The PDK used here is ASAP7 with modified .lib files: the timing, capacitance and power values were changed, while the .lef, .gds and wire RC files are unchanged. All results below are for the modified .lib, and differ from what the original PDK gives.

`config.mk`:
```
export PLATFORM = asap7
export DESIGN_NAME = mem_port_arbiter
export DESIGN_NICKNAME = d
export VERILOG_FILES = /design/src/rtl/mem_port_arbiter.sv
export SDC_FILE = /design/constraint.sdc
export NUM_CORES = 1
export LEC_CHECK = 0
export BC_NLDM_LIB_FILES = /design/modified/asap7sc7p5t_AO_RVT_FF_nldm_211120.lib /design/modified/asap7sc7p5t_INVBUF_RVT_FF_nldm_220122.lib /design/modified/asap7sc7p5t_OA_RVT_FF_nldm_211120.lib /design/modified/asap7sc7p5t_SIMPLE_RVT_FF_nldm_211120.lib /design/modified/asap7sc7p5t_SEQ_RVT_FF_nldm_220123.lib
export BUFFER_PORTS_ARGS = -buffer_cell BUFx4_ASAP7_75t_R
export CORE_ASPECT_RATIO = 1.2
export CORE_MARGIN = 1
export CORE_UTILIZATION = 49
export CORNER = BC
export DETAILED_ROUTE_END_ITERATION = 7
export MAX_ROUTING_LAYER = M5
export PLACE_DENSITY = 0.8
export SYNTH_ARGS = -nofsm -noshare
export SYNTH_HDL_FRONTEND = slang
export SYNTH_SLANG_ARGS = --single-unit
export TNS_END_PERCENT = 5
```
`constraint.sdc`:
```
# times in ps, capacitances in fF
create_clock -name clk -period 200 [get_ports clk]
set_input_delay 20 -clock clk [delete_from_list [all_inputs] [get_ports clk]]
set_output_delay 20 -clock clk [all_outputs]
set_load 2 [all_outputs]
```
`src/rtl/mem_port_arbiter.sv`:
```
// rtl/mem_port_arbiter.sv - shares one synchronous memory port between instruction fetch and load/store
module mem_port_arbiter #(
    parameter int ADDRESS   = 32,
    parameter int DATA      = 32,
    parameter int LS_STREAK = 4,
    parameter int TIMEOUT   = 16
) (
    input  logic                clk,
    input  logic                rst,
    input  logic                if_req,
    input  logic [ADDRESS-1:0]  if_addr,
    output logic [DATA-1:0]     if_rdata,
    output logic                if_valid,
    input  logic                ls_req,
    input  logic                ls_we,
    input  logic [DATA/8-1:0]   ls_mask,
    input  logic [ADDRESS-1:0]  ls_addr,
    input  logic [DATA-1:0]     ls_wdata,
    output logic [DATA-1:0]     ls_rdata,
    output logic                ls_valid,
    output logic                mem_request,
    output logic                mem_we_re,
    output logic [DATA/8-1:0]   mem_mask,
    output logic [ADDRESS-1:0]  mem_addr,
    output logic [DATA-1:0]     mem_wdata,
    input  logic [DATA-1:0]     mem_rdata,
    input  logic                mem_valid,
    output logic                bus_err
);
    localparam int SW = $clog2(LS_STREAK + 1);
    localparam int WW = $clog2(TIMEOUT + 1);
    localparam logic [SW-1:0] STREAK_MAX = SW'(LS_STREAK);
    localparam logic [WW-1:0] WD_LAST    = WW'(TIMEOUT - 1);

    typedef enum logic [1:0] {IDLE, IF_BUSY, LS_BUSY} state_t;

    state_t          state, state_nxt;
    logic [SW-1:0]   streak, streak_nxt;
    logic [WW-1:0]   wd_cnt;
    logic            grant_ls, grant_if, done, abort, cooldown;

    // The cycle carrying a valid pulse is spent in IDLE without granting, so the
    // requester that just completed cannot be re-granted on its stale request.
    assign cooldown    = if_valid | ls_valid;
    assign mem_request = (state != IDLE);

    always_comb begin
        state_nxt  = state;
        streak_nxt = streak;
        grant_ls   = 1'b0;
        grant_if   = 1'b0;
        done       = 1'b0;
        abort      = 1'b0;
        case (state)
            IDLE: begin
                if (!cooldown) begin
                    if (ls_req && (!if_req || streak < STREAK_MAX)) begin
                        grant_ls   = 1'b1;
                        state_nxt  = LS_BUSY;
                        streak_nxt = !if_req ? '0 :
                                     (streak == STREAK_MAX) ? streak : streak + 1'b1;
                    end else if (if_req) begin
                        grant_if   = 1'b1;
                        state_nxt  = IF_BUSY;
                        streak_nxt = '0;
                    end
                end
            end
            IF_BUSY, LS_BUSY: begin
                if (mem_valid)
                    done = 1'b1;
                else if (wd_cnt == WD_LAST)
                    abort = 1'b1;
                if (done || abort)
                    state_nxt = IDLE;
            end
            default: state_nxt = IDLE;
        endcase
    end

    always_ff @(posedge clk) begin
        if (!rst) begin
            state     <= IDLE;
            streak    <= '0;
            wd_cnt    <= '0;
            mem_we_re <= 1'b0;
            mem_mask  <= '0;
            mem_addr  <= '0;
            mem_wdata <= '0;
            if_rdata  <= '0;
            ls_rdata  <= '0;
            if_valid  <= 1'b0;
            ls_valid  <= 1'b0;
            bus_err   <= 1'b0;
        end else begin
            state    <= state_nxt;
            streak   <= streak_nxt;
            if_valid <= 1'b0;
            ls_valid <= 1'b0;
            bus_err  <= 1'b0;
            if (grant_ls || grant_if) begin
                wd_cnt    <= '0;
                mem_addr  <= grant_ls ? ls_addr : if_addr;
                mem_we_re <= grant_ls & ls_we;
                mem_mask  <= grant_ls ? ls_mask : '1;
                mem_wdata <= grant_ls ? ls_wdata : '0;
            end else if (state != IDLE && !done && !abort) begin
                wd_cnt <= wd_cnt + 1'b1;
            end
            if (done || abort) begin
                mem_we_re <= 1'b0;
                mem_mask  <= '0;
                mem_addr  <= '0;
                mem_wdata <= '0;
                bus_err   <= abort;
                if (state == IF_BUSY) begin
                    if_valid <= 1'b1;
                    if_rdata <= done ? mem_rdata : '0;
                end else begin
                    ls_valid <= 1'b1;
                    ls_rdata <= done ? mem_rdata : '0;
                end
            end
        end
    end
endmodule
```
`asap7_excerpts/config.mk`:
```
# From asap7/config.mk (excerpt)
# A value set with ?= is a default, which the design's own settings replace.
export DONT_USE_CELLS          = *x1p*_ASAP7* *xp*_ASAP7*
export DONT_USE_CELLS          += SDF* ICG*
export MIN_ROUTING_LAYER       ?= M2
export MIN_CLK_ROUTING_LAYER   ?= M4
export MAX_ROUTING_LAYER       ?= M7
```
`asap7_excerpts/tech.lef`:
```
# From asap7/lef/asap7_tech_1x_201209.lef (excerpt)
LAYER M2
  TYPE ROUTING ;
  DIRECTION HORIZONTAL ;
  WIDTH 0.018 ;
  PITCH 0.045 0.036 ;
END M2
LAYER M3
  TYPE ROUTING ;
  DIRECTION VERTICAL ;
  PITCH 0.036 ;
  WIDTH 0.018 ;
END M3
LAYER M4
  TYPE ROUTING ;
  DIRECTION HORIZONTAL ;
  PITCH 0.048 ;
  WIDTH 0.024 ;
END M4
LAYER M5
  TYPE ROUTING ;
  DIRECTION VERTICAL ;
  PITCH 0.048 ;
  WIDTH 0.024 ;
END M5
LAYER M6
  TYPE ROUTING ;
  DIRECTION HORIZONTAL ;
  PITCH 0.064 ;
  WIDTH 0.032 ;
END M6
LAYER M7
  TYPE ROUTING ;
  DIRECTION VERTICAL ;
  PITCH 0.064 ;
  WIDTH 0.032 ;
  TYPE ROUTING ;
  DIRECTION VERTICAL ;
END M7
# From asap7/lef/asap7sc7p5t_28_R_1x_220121a.lef (excerpt)
SITE asap7sc7p5t
  CLASS CORE ;
  SIZE 0.054 BY 0.270 ;
END asap7sc7p5t
```
`asap7_excerpts/setRC.tcl`:
```
# From asap7/setRC.tcl (excerpt)
# Resistance in kohm and capacitance in fF, per um of wire. Final timing uses extracted values instead.
set_layer_rc -layer M2 -resistance 4.62311E-02 -capacitance 1.84542E-01
set_layer_rc -layer M3 -resistance 3.63251E-02 -capacitance 1.53955E-01
set_layer_rc -layer M4 -resistance 2.03083E-02 -capacitance 1.89434E-01
set_layer_rc -layer M5 -resistance 1.93005E-02 -capacitance 1.71593E-01
set_layer_rc -layer M6 -resistance 1.18619E-02 -capacitance 1.76146E-01
set_layer_rc -layer M7 -resistance 1.25311E-02 -capacitance 1.47030E-01
set_wire_rc -signal -resistance 3.23151E-02 -capacitance 1.73323E-01
set_wire_rc -clock -resistance 5.13971E-02 -capacitance 1.44549E-01
```
`asap7_excerpts/modified/cells.lib`:
```
/* modified .lib (not the original values) */
/* An excerpt, not the whole library; the values are the modified ones that the flow read. It holds,
   for a selection of cell families, the type with the most total area after synthesis of the first
   run. It also covers part of the worst setup path after layout of the first run. Delay tables are
   given for some arcs of that path, cut to the rows and columns near its slews and loads. Where
   several tables fit an arc's edges, the slowest sets its delay; tables that set no delay on this
   path are left out. Further tables are examples, with their first few index points only. Units and
   nominal conditions, the same in each file, are given once. Everything else is left out. */
/* /design/modified/asap7sc7p5t_AO_RVT_FF_nldm_211120.lib (modified) */
library (asap7sc7p5t_AO_RVT_FF_nldm_211120) {
  delay_model : table_lookup;
  capacitive_load_unit (1,ff);
  leakage_power_unit : "1pW";
  time_unit : "1ps";
  voltage_unit : "1V";
  nom_voltage : 0.77;
  lu_table_template (delay_template_7x7_x1) {
    variable_1 : input_net_transition;
    variable_2 : total_output_net_capacitance;
  }
  power_lut_template (power_template_7x7_x1) {
    variable_1 : input_transition_time;
    variable_2 : total_output_net_capacitance;
  }
  cell (AO22x1_ASAP7_75t_R) {
    area : 0.13122;
    leakage_power () {
      value : 156.693;
    }
    pin (Y) {
      direction : output;
      function : "(A1 * A2) + (B1 * B2)";
      timing () {
        related_pin : "A2";
        timing_sense : positive_unate;
        timing_type : combinational;
        when : "(A1 * !B1 * B2)";
        cell_fall (delay_template_7x7_x1) {
          index_1 ("20, 40, 80");
          index_2 ("0.72, 1.44");
          values ( \
            "24.1325, 26.8316", \
            "28.1586, 30.9504", \
            "34.1594, 37.1021" \
          );
        }
      }
      internal_power () {
        related_pin : "B2";
        when : "(!A1 * !A2 * B1)";
        rise_power (power_template_7x7_x1) {
          index_1 ("5, 10, 20");
          index_2 ("0.72, 1.44, 2.88");
          values ( \
            "0.109969, 0.114466, 0.119345", \
            "0.106238, 0.110473, 0.11541", \
            "0.102933, 0.105764, 0.10978" \
          );
        }
      }
    }
    pin (A1) {
      direction : input;
      capacitance : 0.489843;
      rise_capacitance : 0.489843;
      fall_capacitance : 0.489567;
    }
    pin (A2) {
      direction : input;
      capacitance : 0.53229;
      rise_capacitance : 0.525755;
      fall_capacitance : 0.53229;
    }
    pin (B1) {
      direction : input;
      capacitance : 0.518593;
      rise_capacitance : 0.518593;
      fall_capacitance : 0.512467;
    }
    pin (B2) {
      direction : input;
      capacitance : 0.550032;
      rise_capacitance : 0.550032;
      fall_capacitance : 0.549351;
    }
  }
}
/* /design/modified/asap7sc7p5t_INVBUF_RVT_FF_nldm_220122.lib (modified) */
library (asap7sc7p5t_INVBUF_RVT_FF_nldm_211120) {
  lu_table_template (delay_template_7x7_x1) {
    variable_1 : input_net_transition;
    variable_2 : total_output_net_capacitance;
  }
  cell (BUFx2_ASAP7_75t_R) {
    area : 0.0729;
    leakage_power () {
      value : 129.598;
    }
    pin (Y) {
      direction : output;
      function : "A";
      timing () {
        related_pin : "A";
        timing_sense : positive_unate;
        timing_type : combinational;
        cell_rise (delay_template_7x7_x1) {
          index_1 ("5, 10");
          index_2 ("1.44, 2.88");
          values ( \
            "12.833, 15.1458", \
            "14.375, 16.6819" \
          );
        }
      }
    }
    pin (A) {
      direction : input;
      capacitance : 0.536649;
      rise_capacitance : 0.536649;
      fall_capacitance : 0.536337;
    }
  }
  cell (INVx1_ASAP7_75t_R) {
    area : 0.04374;
    leakage_power () {
      value : 52.1859;
    }
    pin (Y) {
      direction : output;
      function : "!A";
      timing () {
        related_pin : "A";
        timing_sense : negative_unate;
        timing_type : combinational;
        cell_rise (delay_template_7x7_x1) {
          index_1 ("5, 10");
          index_2 ("0.72, 1.44, 2.88");
          values ( \
            "4.37585, 6.03971, 9.29781", \
            "5.62111, 7.45655, 10.7" \
          );
        }
      }
    }
    pin (A) {
      direction : input;
      capacitance : 0.902505;
      rise_capacitance : 0.902455;
      fall_capacitance : 0.902505;
    }
  }
}
/* /design/modified/asap7sc7p5t_OA_RVT_FF_nldm_211120.lib (modified) */
library (asap7sc7p5t_OA_RVT_FF_nldm_211120) {
  lu_table_template (delay_template_7x7_x1) {
    variable_1 : input_net_transition;
    variable_2 : total_output_net_capacitance;
  }
  cell (OA21x2_ASAP7_75t_R) {
    area : 0.10206;
    pin (Y) {
      direction : output;
      function : "(A1 * B) + (A2 * B)";
      timing () {
        related_pin : "A2";
        timing_sense : positive_unate;
        timing_type : combinational;
        cell_fall (delay_template_7x7_x1) {
          index_1 ("10, 20");
          index_2 ("2.88, 5.76");
          values ( \
            "17.1992, 20.6187", \
            "19.6989, 23.1106" \
          );
        }
      }
    }
    pin (A1) {
      direction : input;
      capacitance : 0.735845;
      rise_capacitance : 0.726043;
      fall_capacitance : 0.735845;
    }
    pin (A2) {
      direction : input;
      capacitance : 0.771703;
      rise_capacitance : 0.771703;
      fall_capacitance : 0.771621;
    }
    pin (B) {
      direction : input;
      capacitance : 0.757222;
      rise_capacitance : 0.757222;
      fall_capacitance : 0.74881;
    }
  }
  cell (OA22x2_ASAP7_75t_R) {
    area : 0.1458;
    leakage_power () {
      value : 311.127;
    }
    pin (Y) {
      direction : output;
      function : "(A1 * B1) + (A1 * B2) + (A2 * B1) + (A2 * B2)";
    }
    pin (A1) {
      direction : input;
      capacitance : 0.726869;
      rise_capacitance : 0.717771;
      fall_capacitance : 0.726869;
    }
    pin (A2) {
      direction : input;
      capacitance : 0.773013;
      rise_capacitance : 0.772653;
      fall_capacitance : 0.773013;
    }
    pin (B1) {
      direction : input;
      capacitance : 0.670212;
      rise_capacitance : 0.670212;
      fall_capacitance : 0.669801;
    }
    pin (B2) {
      direction : input;
      capacitance : 0.735665;
      rise_capacitance : 0.735665;
      fall_capacitance : 0.727829;
    }
  }
}
/* /design/modified/asap7sc7p5t_SIMPLE_RVT_FF_nldm_211120.lib (modified) */
library (asap7sc7p5t_SIMPLE_RVT_FF_nldm_250407) {
  lu_table_template (delay_template_7x7) {
    variable_1 : input_net_transition;
    variable_2 : total_output_net_capacitance;
  }
  power_lut_template (power_template_7x7) {
    variable_1 : input_transition_time;
    variable_2 : total_output_net_capacitance;
  }
  cell (AND2x2_ASAP7_75t_R) {
    area : 0.08748;
    cell_leakage_power : 215.679;
    leakage_power () {
      value : 215.679;
    }
    pin (Y) {
      direction : output;
      function : "(A * B)";
      timing () {
        related_pin : "B";
        timing_sense : positive_unate;
        timing_type : combinational;
        cell_fall (delay_template_7x7) {
          index_1 ("10, 20, 40");
          index_2 ("1.44, 2.88");
          values ( \
            "12.7686, 14.6082", \
            "15.3911, 17.2181", \
            "19.3353, 21.2779" \
          );
        }
      }
      internal_power () {
        related_pin : "B";
        rise_power (power_template_7x7) {
          index_1 ("5, 10, 20");
          index_2 ("1.44, 2.88");
          values ( \
            "0.427331, 0.441601", \
            "0.420869, 0.433343", \
            "0.412737, 0.420452" \
          );
        }
      }
    }
    pin (A) {
      direction : input;
      capacitance : 0.593803;
      rise_capacitance : 0.593803;
      fall_capacitance : 0.581948;
    }
    pin (B) {
      direction : input;
      capacitance : 0.605862;
      rise_capacitance : 0.604946;
      fall_capacitance : 0.605862;
    }
  }
  cell (MAJx2_ASAP7_75t_R) {
    area : 0.13122;
    cell_leakage_power : 258.147;
    leakage_power () {
      value : 258.147;
    }
    pin (Y) {
      direction : output;
      function : "(A * B) + (A * C) + (B * C)";
      timing () {
        related_pin : "A";
        timing_sense : positive_unate;
        timing_type : combinational;
        cell_rise (delay_template_7x7) {
          index_1 ("5, 10, 20");
          index_2 ("1.44, 2.88, 5.76");
          values ( \
            "15.2387, 17.5963, 21.6295", \
            "16.5631, 18.9171, 22.9405", \
            "19.183, 21.53, 25.544" \
          );
        }
      }
    }
    pin (A) {
      direction : input;
      capacitance : 0.904322;
      rise_capacitance : 0.904322;
      fall_capacitance : 0.903903;
    }
    pin (B) {
      direction : input;
      capacitance : 1.71346;
      rise_capacitance : 1.69832;
      fall_capacitance : 1.71346;
    }
    pin (C) {
      direction : input;
      capacitance : 1.47557;
      rise_capacitance : 1.47208;
      fall_capacitance : 1.47557;
    }
  }
  cell (NAND2x1_ASAP7_75t_R) {
    area : 0.08748;
    cell_leakage_power : 100.041;
    leakage_power () {
      value : 100.041;
    }
    pin (Y) {
      direction : output;
      function : "(!A) + (!B)";
      timing () {
        related_pin : "A";
        timing_sense : negative_unate;
        timing_type : combinational;
        cell_rise (delay_template_7x7) {
          index_1 ("5, 10");
          index_2 ("0.72, 1.44");
          values ( \
            "5.50601, 6.92761", \
            "6.66973, 8.09982" \
          );
        }
      }
    }
    pin (A) {
      direction : input;
      capacitance : 1.30557;
      rise_capacitance : 1.30557;
      fall_capacitance : 1.26483;
    }
    pin (B) {
      direction : input;
      capacitance : 1.30747;
      rise_capacitance : 1.30552;
      fall_capacitance : 1.30747;
    }
  }
  cell (NOR2x1_ASAP7_75t_R) {
    area : 0.08748;
    cell_leakage_power : 67.8919;
    leakage_power () {
      value : 67.8919;
    }
    pin (Y) {
      direction : output;
      function : "(!A * !B)";
      timing () {
        related_pin : "A";
        timing_sense : negative_unate;
        timing_type : combinational;
        cell_rise (delay_template_7x7) {
          index_1 ("5, 10");
          index_2 ("0.72, 1.44, 2.88");
          values ( \
            "5.56019, 7.10824, 10.136", \
            "6.55892, 8.15638, 11.1993" \
          );
        }
      }
    }
    pin (A) {
      direction : input;
      capacitance : 1.51432;
      rise_capacitance : 1.46332;
      fall_capacitance : 1.51432;
    }
    pin (B) {
      direction : input;
      capacitance : 1.53482;
      rise_capacitance : 1.53482;
      fall_capacitance : 1.5321;
    }
  }
  cell (OR3x1_ASAP7_75t_R) {
    area : 0.08748;
    cell_leakage_power : 149.254;
    leakage_power () {
      value : 149.254;
    }
    pin (Y) {
      direction : output;
      function : "(A) + (B) + (C)";
    }
    pin (A) {
      direction : input;
      capacitance : 0.810582;
      rise_capacitance : 0.810582;
      fall_capacitance : 0.809059;
    }
    pin (B) {
      direction : input;
      capacitance : 0.760352;
      rise_capacitance : 0.74581;
      fall_capacitance : 0.760352;
    }
    pin (C) {
      direction : input;
      capacitance : 0.801372;
      rise_capacitance : 0.785122;
      fall_capacitance : 0.801372;
    }
  }
  cell (OR3x2_ASAP7_75t_R) {
    area : 0.10206;
    pin (Y) {
      direction : output;
      function : "(A) + (B) + (C)";
      timing () {
        related_pin : "C";
        timing_sense : positive_unate;
        timing_type : combinational;
        cell_fall (delay_template_7x7) {
          index_1 ("10, 20, 40");
          index_2 ("23.04, 46.08");
          values ( \
            "45.7069, 68.1798", \
            "47.1235, 69.5999", \
            "49.7159, 72.1901" \
          );
        }
      }
    }
    pin (A) {
      direction : input;
      capacitance : 0.811668;
      rise_capacitance : 0.811668;
      fall_capacitance : 0.810385;
    }
    pin (B) {
      direction : input;
      capacitance : 0.760286;
      rise_capacitance : 0.745602;
      fall_capacitance : 0.760286;
    }
    pin (C) {
      direction : input;
      capacitance : 0.797826;
      rise_capacitance : 0.781656;
      fall_capacitance : 0.797826;
    }
  }
  cell (XNOR2x2_ASAP7_75t_R) {
    area : 0.16038;
    cell_leakage_power : 265.508;
    leakage_power () {
      value : 265.508;
    }
    pin (Y) {
      direction : output;
      function : "(A * B) + (!A * !B)";
      timing () {
        related_pin : "A";
        timing_sense : non_unate;
        timing_type : combinational;
        cell_rise (delay_template_7x7) {
          index_1 ("5, 10, 20");
          index_2 ("1.44, 2.88, 5.76");
          values ( \
            "13.4779, 14.9518, 17.5978", \
            "14.229, 15.7063, 18.3496", \
            "15.5434, 17.0188, 19.669" \
          );
        }
      }
    }
    pin (A) {
      direction : input;
      capacitance : 1.21211;
      rise_capacitance : 1.20493;
      fall_capacitance : 1.21211;
    }
    pin (B) {
      direction : input;
      capacitance : 1.13606;
      rise_capacitance : 1.13606;
      fall_capacitance : 1.0284;
    }
  }
}
/* /design/modified/asap7sc7p5t_SEQ_RVT_FF_nldm_220123.lib (modified) */
library (asap7sc7p5t_SEQ_RVT_FF_nldm_220123) {
  lu_table_template (delay_template_7x7) {
    variable_1 : input_net_transition;
    variable_2 : total_output_net_capacitance;
  }
  power_lut_template (passive_power_template_7x1) {
    variable_1 : input_transition_time;
  }
  cell (DFFHQNx1_ASAP7_75t_R) {
    area : 0.2916;
    leakage_power () {
      value : 370.717;
    }
    pin (QN) {
      direction : output;
      function : "IQN";
      timing () {
        related_pin : "CLK";
        timing_sense : non_unate;
        timing_type : rising_edge;
        cell_fall (delay_template_7x7) {
          index_1 ("5, 10, 20, 40");
          index_2 ("1.44, 2.88, 5.76, 11.52");
          values ( \
            "30.7785, 35.7463, 43.3659, 56.0747", \
            "32.0927, 37.0617, 44.6804, 57.3765", \
            "34.4285, 39.3922, 47.0134, 59.7356", \
            "37.8007, 42.7633, 50.3844, 63.0976" \
          );
        }
      }
    }
    pin (CLK) {
      direction : input;
      capacitance : 0.563771;
      rise_capacitance : 0.558845;
      fall_capacitance : 0.563771;
      internal_power () {
        when : "(!D * !QN)";
        fall_power (passive_power_template_7x1) {
          index_1 ("5, 10");
          values ( \
            "0.59125, 0.586477" \
          );
        }
      }
    }
    pin (D) {
      direction : input;
      capacitance : 0.671058;
      rise_capacitance : 0.671058;
      fall_capacitance : 0.668796;
    }
    ff (IQN,IQNN) {
      clocked_on : "CLK";
      next_state : "!D";
    }
  }
}
```
The following results are with the modified .lib, not the original.
==> Cells and area after synthesis of the first run, for the excerpt's cell types <==
{ "synth_cells_by_type": {"columns": ["cell", "n", "area_um2"], "rows": [
  ["DFFHQNx1", 146, 42.574],
  ["AND2x2", 101, 8.835],
  ["AO22x1", 65, 8.529],
  ["INVx1", 144, 6.299],
  ["OA22x2", 32, 4.666],
  ["NAND2x1", 38, 3.324],
  ["BUFx2", 41, 2.989],
  ["OA21x2", 9, 0.919],
  ["NOR2x1", 3, 0.262],
  ["OR3x1", 3, 0.262],
  ["OR3x2", 2, 0.204],
  ["XNOR2x2", 1, 0.160],
  ["MAJx2", 1, 0.131],
  ["types not in the excerpt (12)", 108, 12.422],
  ["total", 694, 91.577]
]} }

==> Cell delays on the worst setup path of the routed design of the first run <==
With extracted wires. A load is pins plus wire; the timer also models wire resistance, so a delay can differ from the table's value at that load.
{ "layout_launch": {"path_kind": "reg2reg", "launch_clk_at_ps": 59.4} }
{ "layout_path_arcs": {"columns": ["cell", "arc", "edge_in_out", "wire_delay_in_ps", "input_transition_ps", "load_cap_fF", "arc_delay_ps"], "rows": [
  ["DFFHQNx1", "CLK to QN", "rise to fall", 0.0, 11.9, 4.18, 40.8],
  ["OR4x2", "B to Y", "fall to fall", 0.2, 27.8, 1.55, 28.9],
  ["OA21x2", "A2 to Y", "fall to fall", 0.1, 10.2, 3.83, 18.3],
  ["OR3x2", "C to Y", "fall to fall", 0.3, 12.1, 24.08, 41.3],
  ["AO22x1", "A2 to Y", "fall to fall", 10.8, 68.7, 0.80, 32.8],
  ["AND2x2", "B to Y", "fall to fall", 0.1, 10.9, 0.87, 12.3]
]} }
{ "layout_capture": {"arrival_time_ps": 245.3, "required_ps": 255.3, "path_slack_ps": 10.1} }

The following results are with the modified .lib, not the original.
==> summary.txt, run 1 <==
Floorplan
  – Number of top-level pins: 275
  – Die ar.: 246 µm²
  – Std-Cell Rows: 55
  – Initial core utilization: 0.497
  – Die H: 17.0 µm
  – Die X: 14.5 µm
  – Core ar.: 184 µm²

Pwr
  – Logic pwr share: 0.272
  – IR drop worst, VDD: 0.0113 V
  – Net switching power figure: 0.880 mW
  – Clock share of power: 0.388
  – Cell Int Power: 2.19 mW
  – Power Density: 22700 nW/µm²
  – Total power: 3.07 mW
  – Seq pwr share: 0.341
  – Sw Ratio: 0.287
  – Leakage Power: 171 nW

Final layout
  – Fin area: 135 µm²
  – Area grow syn2layout: 47.8%
  – Fillers: 838
  – Non-Filler Instances: 1219
  – Layout cell share with drive strength beyond 1: 0.594
  – Finished Core Util: 0.734
  – Nets: 1235
  – # diodes: 0

STA
  – Final worst slack: 10.1 ps
  – Slew headroom: 0.707
  – Fmax: 5260 MHz
  – RSZ-0062 raised after global routing: false
  – Fin crit share: 0.950
  – Max Slew Vio Count: 0
  – Hold WS: 1.69 ps
  – Min cycle time layout: 190 ps
  – Post-route setup TNS: 0 ps
  – Clk_skew: 3.12 ps
  – Worst-margin pin slew: 93.6 ps
  – Endpoints failing hold: 0
  – Endpoints failing setup: 0

Yosys
  – Ys Warns: 1
  – Simple-gate share of the synthesized area: 0.155
  – Unique cell type count in the Yosys netlist: 25
  – Yosys reg bits: 146
  – Adder-Cell Fraction of Synth Area: 0.00143
  – Largest family of logic cells by synthesized area: compound AO/OA/AOI/OAI gates
  – Complex-gate fraction of the synthesized area: 0.255
  – Xor and xnor fraction of the mapped netlist area: 0.00350
  – Post-synthesis cell area: 91.6 µm²
  – Syn_nets: 832
  – Mapped Avg Cell Area: 0.132 µm²
  – Register area share after synthesis: 0.465
  – Post-synthesis cell count: 694

Critical path
  – Critical Path RT: 255 ps
  – Crit. End Element: flop
  – Crit path arrival time: 245 ps
  – CP Class: flop to flop
  – Worst Path Max Fanout: 33
  – Worst Setup Start Kind: flop

Placed design
  – Port buffer count: 274
  – RePlAce Congestion: 0.608
  – HPWL after detailed placement: 1.54 mm
  – Dpl cells: 1040
  – Placed cell areas: 120 µm²
  – Setup WS pre-CTS: 16.2 ps

Route
  – Initial drt markers: 182
  – Drt first pass iters: 4
  – WL/cell: 1.87 µm
  – WL M4: 330 µm
  – Vias: 7732
  – Routed WL: 2.29 mm
  – Top Layer Used: M5
  – DRC: 0
  – Routed wl M3: 1.03 mm
  – Wl on M2: 796 µm
  – Routed Antenna Nets: 0
  – Vias/cell: 6.34

Run status
  – Status: completed

Clock network
  – Clock sinks: 146
  – Clock-pin slew on the worst setup and hold paths: 14 ps
  – Root buf cell: BUFx4
  – Num CTS Buffers: 17
  – CTS tree: built
  – CTS H-tree depth: 4
  – Clk buf depth: 2
  – Skew-Pair Late Insertion Delay: 60 ps
  – Buffer count from post-CTS setup fixing: 0

Run
  – Max cap viols: 0

GRT
  – Vias in the first global route: 7416
  – First-pass GRT wire length: 3.60 mm
  – Largest net degree at the start of global routing: 67
  – Total gr overflow: 0
  – All-layer global routing usage: 0.148

Worst hold path
  – Worst Hold Class: input pin to flop
## worst max-delay path, stage by stage, from the launching register on
cell	delay (ps)
DFFHQNx1	41
OR4x2	29
OA21x2	18
OR3x2	41
AO22x1	33
AND2x2	12
## state kept, by name, indices dropped and copies added (netlist names)
signal / flops
wd_cnt: 5
ls_valid: 1
streak: 3
bus_err: 1
mem_addr: 32
mem_mask: 4
mem_we_re: 1
ls_rdata: 32
if_valid: 1
state: 2
mem_wdata: 32
if_rdata: 32
## Yosys cell counts
library cell    n  area share
OAI21x1         7      0.0089
INVx1         144       0.069
OA22x2         32       0.051
AO22x1         65       0.093
BUFx3           8      0.0076
OA21x2          9       0.010
OA211x2        39       0.050
NAND2x1        38       0.036
BUFx2          41       0.033
AND5x1          1      0.0013
AND2x2        101       0.096
XNOR2x2         1      0.0018
AND3x1          7      0.0067
OR3x1           3      0.0029
DFFHQNx1      146        0.46
OR3x2           2      0.0022
BUFx6f          7       0.011
XOR2x2          1      0.0018
NOR2x1          3      0.0029
AO32x1         33       0.042
NOR3x1          1      0.0018
OR4x2           1      0.0013
OR2x4           1      0.0013
AND4x1          2      0.0022
MAJx2           1      0.0014
## worst paths after layout
path	from	end	slack, ps	depth (start not counted)
min reg2reg	wd_cnt[4]	wd_cnt[4]	42	2
min	mem_rdata[9]	if_rdata[9]	2	4
max reg2reg	wd_cnt[1]	ls_rdata[3]	10	5
max	wd_cnt[1]	ls_rdata[3]	10	5
## cells by family (layout without fill, tap and decap cells)
group / Yosys count / in the layout
AOI/OAI and AO/OA: 185 / 185
xor gates and xnor gates: 2 / 2
DFF: 146 / 146
adders and majority gates: 1 / 1
buffers and inverters: 200 / 615
and+or+nand+nor: 160 / 160
## power groups by stage
stage	Clock, mW	Combinational [mW]	Sequential, mW
floorplan	0	0.430	1.07
finish	1.19	0.835	1.05
detailed placement	0	0.736	1.07
CTS	1.20	0.829	1.05
global placement	0	0.735	1.07
global route	1.24	0.867	1.05
## layout by cell type, fill, tap and decap left out, drive strengths merged
master    n
OA211    39
DFFHQN  146
XOR2      1
OA22     32
BUF     459
OAI21     7
OA21      9
AO32     33
AO22     65
OR2       1
INV     156
AND5      1
MAJ       1
OR4       1
AND2    101
NOR3      1
AND4      2
XNOR2     1
AND3      7
NAND2    38
OR3       5
NOR2      3
## repair_timing
item,4_1_cts,5_1_grt
gates resized for setup,0,0
hold buffers,143,5
hold endpoints to repair,143,6
## layer usage
layer  track usage  vias up
M3           0.213      589
M7               -        -
M2           0.239     3882
M4          0.0635      153
M6               -        0
M5          0.0425        0
M1               -     3108
## area by class of cell
class	instances	area (µm²)	share of cell area
flip-flops and latches	146	42.6	0.314
repair buffers	440	40.6	0.300
multi-input cells	348	38.0	0.281
inverters	144	6.30	0.0465
clock buffers	19	3.79	0.0280
well taps	110	3.21	0.0237
clock inverters	12	0.889	0.00657
Power figures use the tool's default switching activity.
==> run 2: changes to the inputs <==
--- a/config.mk
+++ b/config.mk
@@ -5,6 +5,7 @@
 export SDC_FILE = /design/constraint.sdc
 export NUM_CORES = 1
 export LEC_CHECK = 0
+export ABC_AREA = 1
 export BC_NLDM_LIB_FILES = /design/modified/asap7sc7p5t_AO_RVT_FF_nldm_211120.lib /design/modified/asap7sc7p5t_INVBUF_RVT_FF_nldm_220122.lib /design/modified/asap7sc7p5t_OA_RVT_FF_nldm_211120.lib /design/modified/asap7sc7p5t_SIMPLE_RVT_FF_nldm_211120.lib /design/modified/asap7sc7p5t_SEQ_RVT_FF_nldm_220123.lib
 export BUFFER_PORTS_ARGS = -buffer_cell BUFx4_ASAP7_75t_R
 export CORE_ASPECT_RATIO = 1.2
@@ -13,7 +14,7 @@
 export CORNER = BC
 export DETAILED_ROUTE_END_ITERATION = 7
 export MAX_ROUTING_LAYER = M5
-export PLACE_DENSITY = 0.8
+export PLACE_DENSITY = 0.78
 export SYNTH_ARGS = -nofsm -noshare
 export SYNTH_HDL_FRONTEND = slang
 export SYNTH_SLANG_ARGS = --single-unit
The following results are with the modified .lib, not the original.
==> summary.txt, run 2 <==
Run status
  – Status: completed

Critical path
  – Worst Path Max Fanout: 23 (-30%)
  – Crit path arrival time: 239 ps (-7 ps)
  – Worst reg2reg path startpoint: wd_cnt[1]
  – Critical Path RT: 246 ps (-9 ps)
  – Setup crit start: wd_cnt[1]
  – Worst Setup Start Kind: flop
  – FF-to-FF path depth: 8 (+3)
  – CP Class: flop to flop
  – Crit path capture: if_rdata[2]
  – Crit. End Element: flop
  – Reg2Reg Setup Slack: 8 ps (-2 ps)
  – R2r endpoint: if_rdata[2]

Final layout
  – Commonest non-fill, non-tap cell in the layout: BUFx4
  – Most frequent cells in the layout: BUFx4 (275), INVx1 (188), BUFx2 (182)
  – # diodes: 0 (unchanged)
  – Area grow syn2layout: 44.7%
  – Layout cell share with drive strength beyond 1: 0.471 (-0.124)
  – Nets: 1472 (+19%)
  – Non-Filler Instances: 1465 (+20%)

Route
  – Routed WL: 2.62 mm (+15%)
  – Vias/cell: 6.08 (-4.1%)
  – Routed wl M3: 1.27 mm (+23%)
  – Vias: 8909 (+15%)
  – Routed Antenna Nets: 0 (unchanged)
  – Drt first pass iters: 4 (unchanged)
  – DRC: 0 (unchanged)
  – WL/cell: 1.79 µm (-4.7%)
  – Wl on M2: 967 µm (+21%)
  – WL M4: 249 µm (-25%)
  – Initial drt markers: 103 (-43%)
  – Top Layer Used: M5

Placed design
  – Dpl cells: 1253 (+20%)
  – Port buffer count: 274 (unchanged)
  – RePlAce Congestion: 0.594 (-2.2%)
  – HPWL after detailed placement: 1.81 mm (+18%)

Clock network
  – CTS tree: built
  – Skew-Pair Late Insertion Delay: 60 ps (about the same)
  – Buffer count from post-CTS setup fixing: 0 (unchanged)
  – Root buf cell: BUFx4
  – Clk buf depth: 2 (unchanged)
  – Clock-pin slew on the worst setup and hold paths: 13 ps (about the same)
  – Clock sinks: 146 (unchanged)
  – Num CTS Buffers: 17 (unchanged)
  – CTS H-tree depth: 4 (unchanged)

Yosys
  – Post-synthesis cell count: 889 (+28%)
  – Ys Warns: 1 (unchanged)
  – Yosys reg bits: 146 (unchanged)
  – Register area share after synthesis: 0.392 (-0.0733)
  – Mapped Avg Cell Area: 0.122 µm² (-7.3%)
  – Unique cell type count in the Yosys netlist: 26 (+4.0%)
  – Commonest cells post-synth: INVx1 (189), DFFHQNx1 (146), AOI21x1 (96)
  – Post-synthesis cell area: 109 µm² (+19%)
  – Syn_nets: 1027 (+23%)
  – Yosys top cell by area: DFFHQNx1
  – Most common cell in the netlist: INVx1
  – Synth top area share: 0.392 (-0.0733)
  – Async set-reset flop share out of synthesis: 0 (unchanged)
  – Top cells by area, synth: DFFHQNx1 (39%), AOI21x1 (10%), INVx1 (7.6%), NAND2x1 (6.5%), OR4x1 (6.0%)
  – Top_reg_cell synth: DFFHQNx1

GRT
  – All-layer global routing usage: 0.145 (-0.00235)
  – Total gr overflow: 0 (unchanged)
  – First-pass GRT wire length: 4.22 mm (+17%)
  – Vias in the first global route: 8712 (+17%)
  – Largest net degree at the start of global routing: 65 (-3.0%)

STA
  – Clk_skew: 4.09 ps (+0.964 ps)
  – Worst-margin pin slew: 200 ps (+106 ps)
  – Endpoints failing setup: 0 (unchanged)
  – Max Slew Vio Count: 0 (unchanged)
  – Fin crit share: 0.961 (+0.0110)
  – Fmax: 5200 MHz (-1.1%)
  – Min cycle time layout: 192 ps (+2.20 ps)
  – Post-route setup TNS: 0 ps (unchanged)
  – Slew headroom: 0.375 (-0.332)
  – Endpoints failing hold: 0 (unchanged)
  – RSZ-0062 raised after global routing: false

Floorplan
  – Number of top-level pins: 275 (unchanged)
  – Die X: 15.6 µm (+7.7%)
  – Initial core utilization: 0.495 (-0.00137)
  – Std-Cell Rows: 60 (+9.1%)
  – Die H: 18.3 µm (+7.9%)
  – Core ar.: 220 µm² (+19%)
  – Die ar.: 286 µm² (+16%)

Pwr
  – Power Density: 24900 nW/µm² (+9.6%)
  – IR drop worst, VDD: 0.0107 V (-5.0%)
  – Leakage Power: 190 nW (+12%)

Worst hold path
  – Worst Hold Class: input pin to flop

Run
  – Max cap viols: 0 (unchanged)
[run 2: kinds of logic (layout without fill, tap and decap cells)]
group	after synthesis	after routing	synth area share
AOI/OAI and AO/OA	174	174	0.195
xor gates and xnor gates	4	4	0.00590
and+or+nand+nor	312	312	0.279
DFF	146	146	0.392
buffers and inverters	253	709	0.128
[run 2: area by class of cell]
class / count / area, µm²
multi-input cells: 490 / 52.3
clock inverters: 7 / 0.481
clock buffers: 23 / 4.59
well taps: 120 / 3.50
flip-flops and latches: 146 / 42.6
inverters: 191 / 8.44
repair buffers: 488 / 45.4
fillers: 1100 / 62.2
[run 2: worst max-delay path, stage by stage (launching register included)]
cell	delay, ps
DFFHQNx1	41
NOR2x1	20
NAND3x1	14
OAI21x1	16
BUFx3	24
NAND2x1	10
BUFx6f	25
NAND2x1	9
AOI21x1	11
[run 2: what timing repair did]
action	4_1_cts	5_1_grt
resized for setup	0	4
setup endpoints to repair	0	54
endpoints found under the hold margin	141	8
hold buffers	176	6
[run 2: per-layer routing]
| layer | vias to the layer above | track usage |
|---|---|---|
| M7 | - | - |
| M6 | 0 | - |
| M5 | 0 | 0.0369 |
| M4 | 155 | 0.0390 |
| M3 | 537 | 0.224 |
| M2 | 4553 | 0.245 |
| M1 | 3664 | - |
[run 2: worst min-delay path by stage]
stage / endpoint / from / slack, ps / cells past startpoint
final: if_rdata[23] / mem_rdata[23] / 2 / 5
after global routing: if_rdata[16] / mem_rdata[16] / -0.06 / 5
after CTS: if_rdata[20] / mem_rdata[20] / 0.02 / 5
after detailed placement: streak[2] / streak[2] / 31 / 1
after global placement: streak[2] / streak[2] / 31 / 1
after floorplan: mem_wdata[0] / ls_wdata[0] / 25 / 2
[run 2: report_power, final]
| part | internal [mW] | switching (mW) | total [mW] | leakage, nW |
|---|---|---|---|---|
| clock network | 0.820 | 0.467 | 1.29 | 7.02 |
| logic | 0.705 | 0.828 | 1.53 | 125 |
| registers | 1.04 | 0.0472 | 1.09 | 58.8 |
| total | 2.57 | 1.34 | 3.91 | 190 |
[run 2: stage by stage]
stage	worst slack, ps	hold slack [ps]	power (mW)	utilization	area [µm²]
floorplan	6.85	24.9	2.07	-	109
global placement	14.2	31.0	2.50	0.632	139
detailed placement	12.8	31.1	2.51	0.632	139
CTS	7.16	0.0202	3.91	0.714	157
global route	0.660	-0.0586	4.02	0.717	157
finish	7.85	1.90	3.91	0.717	157
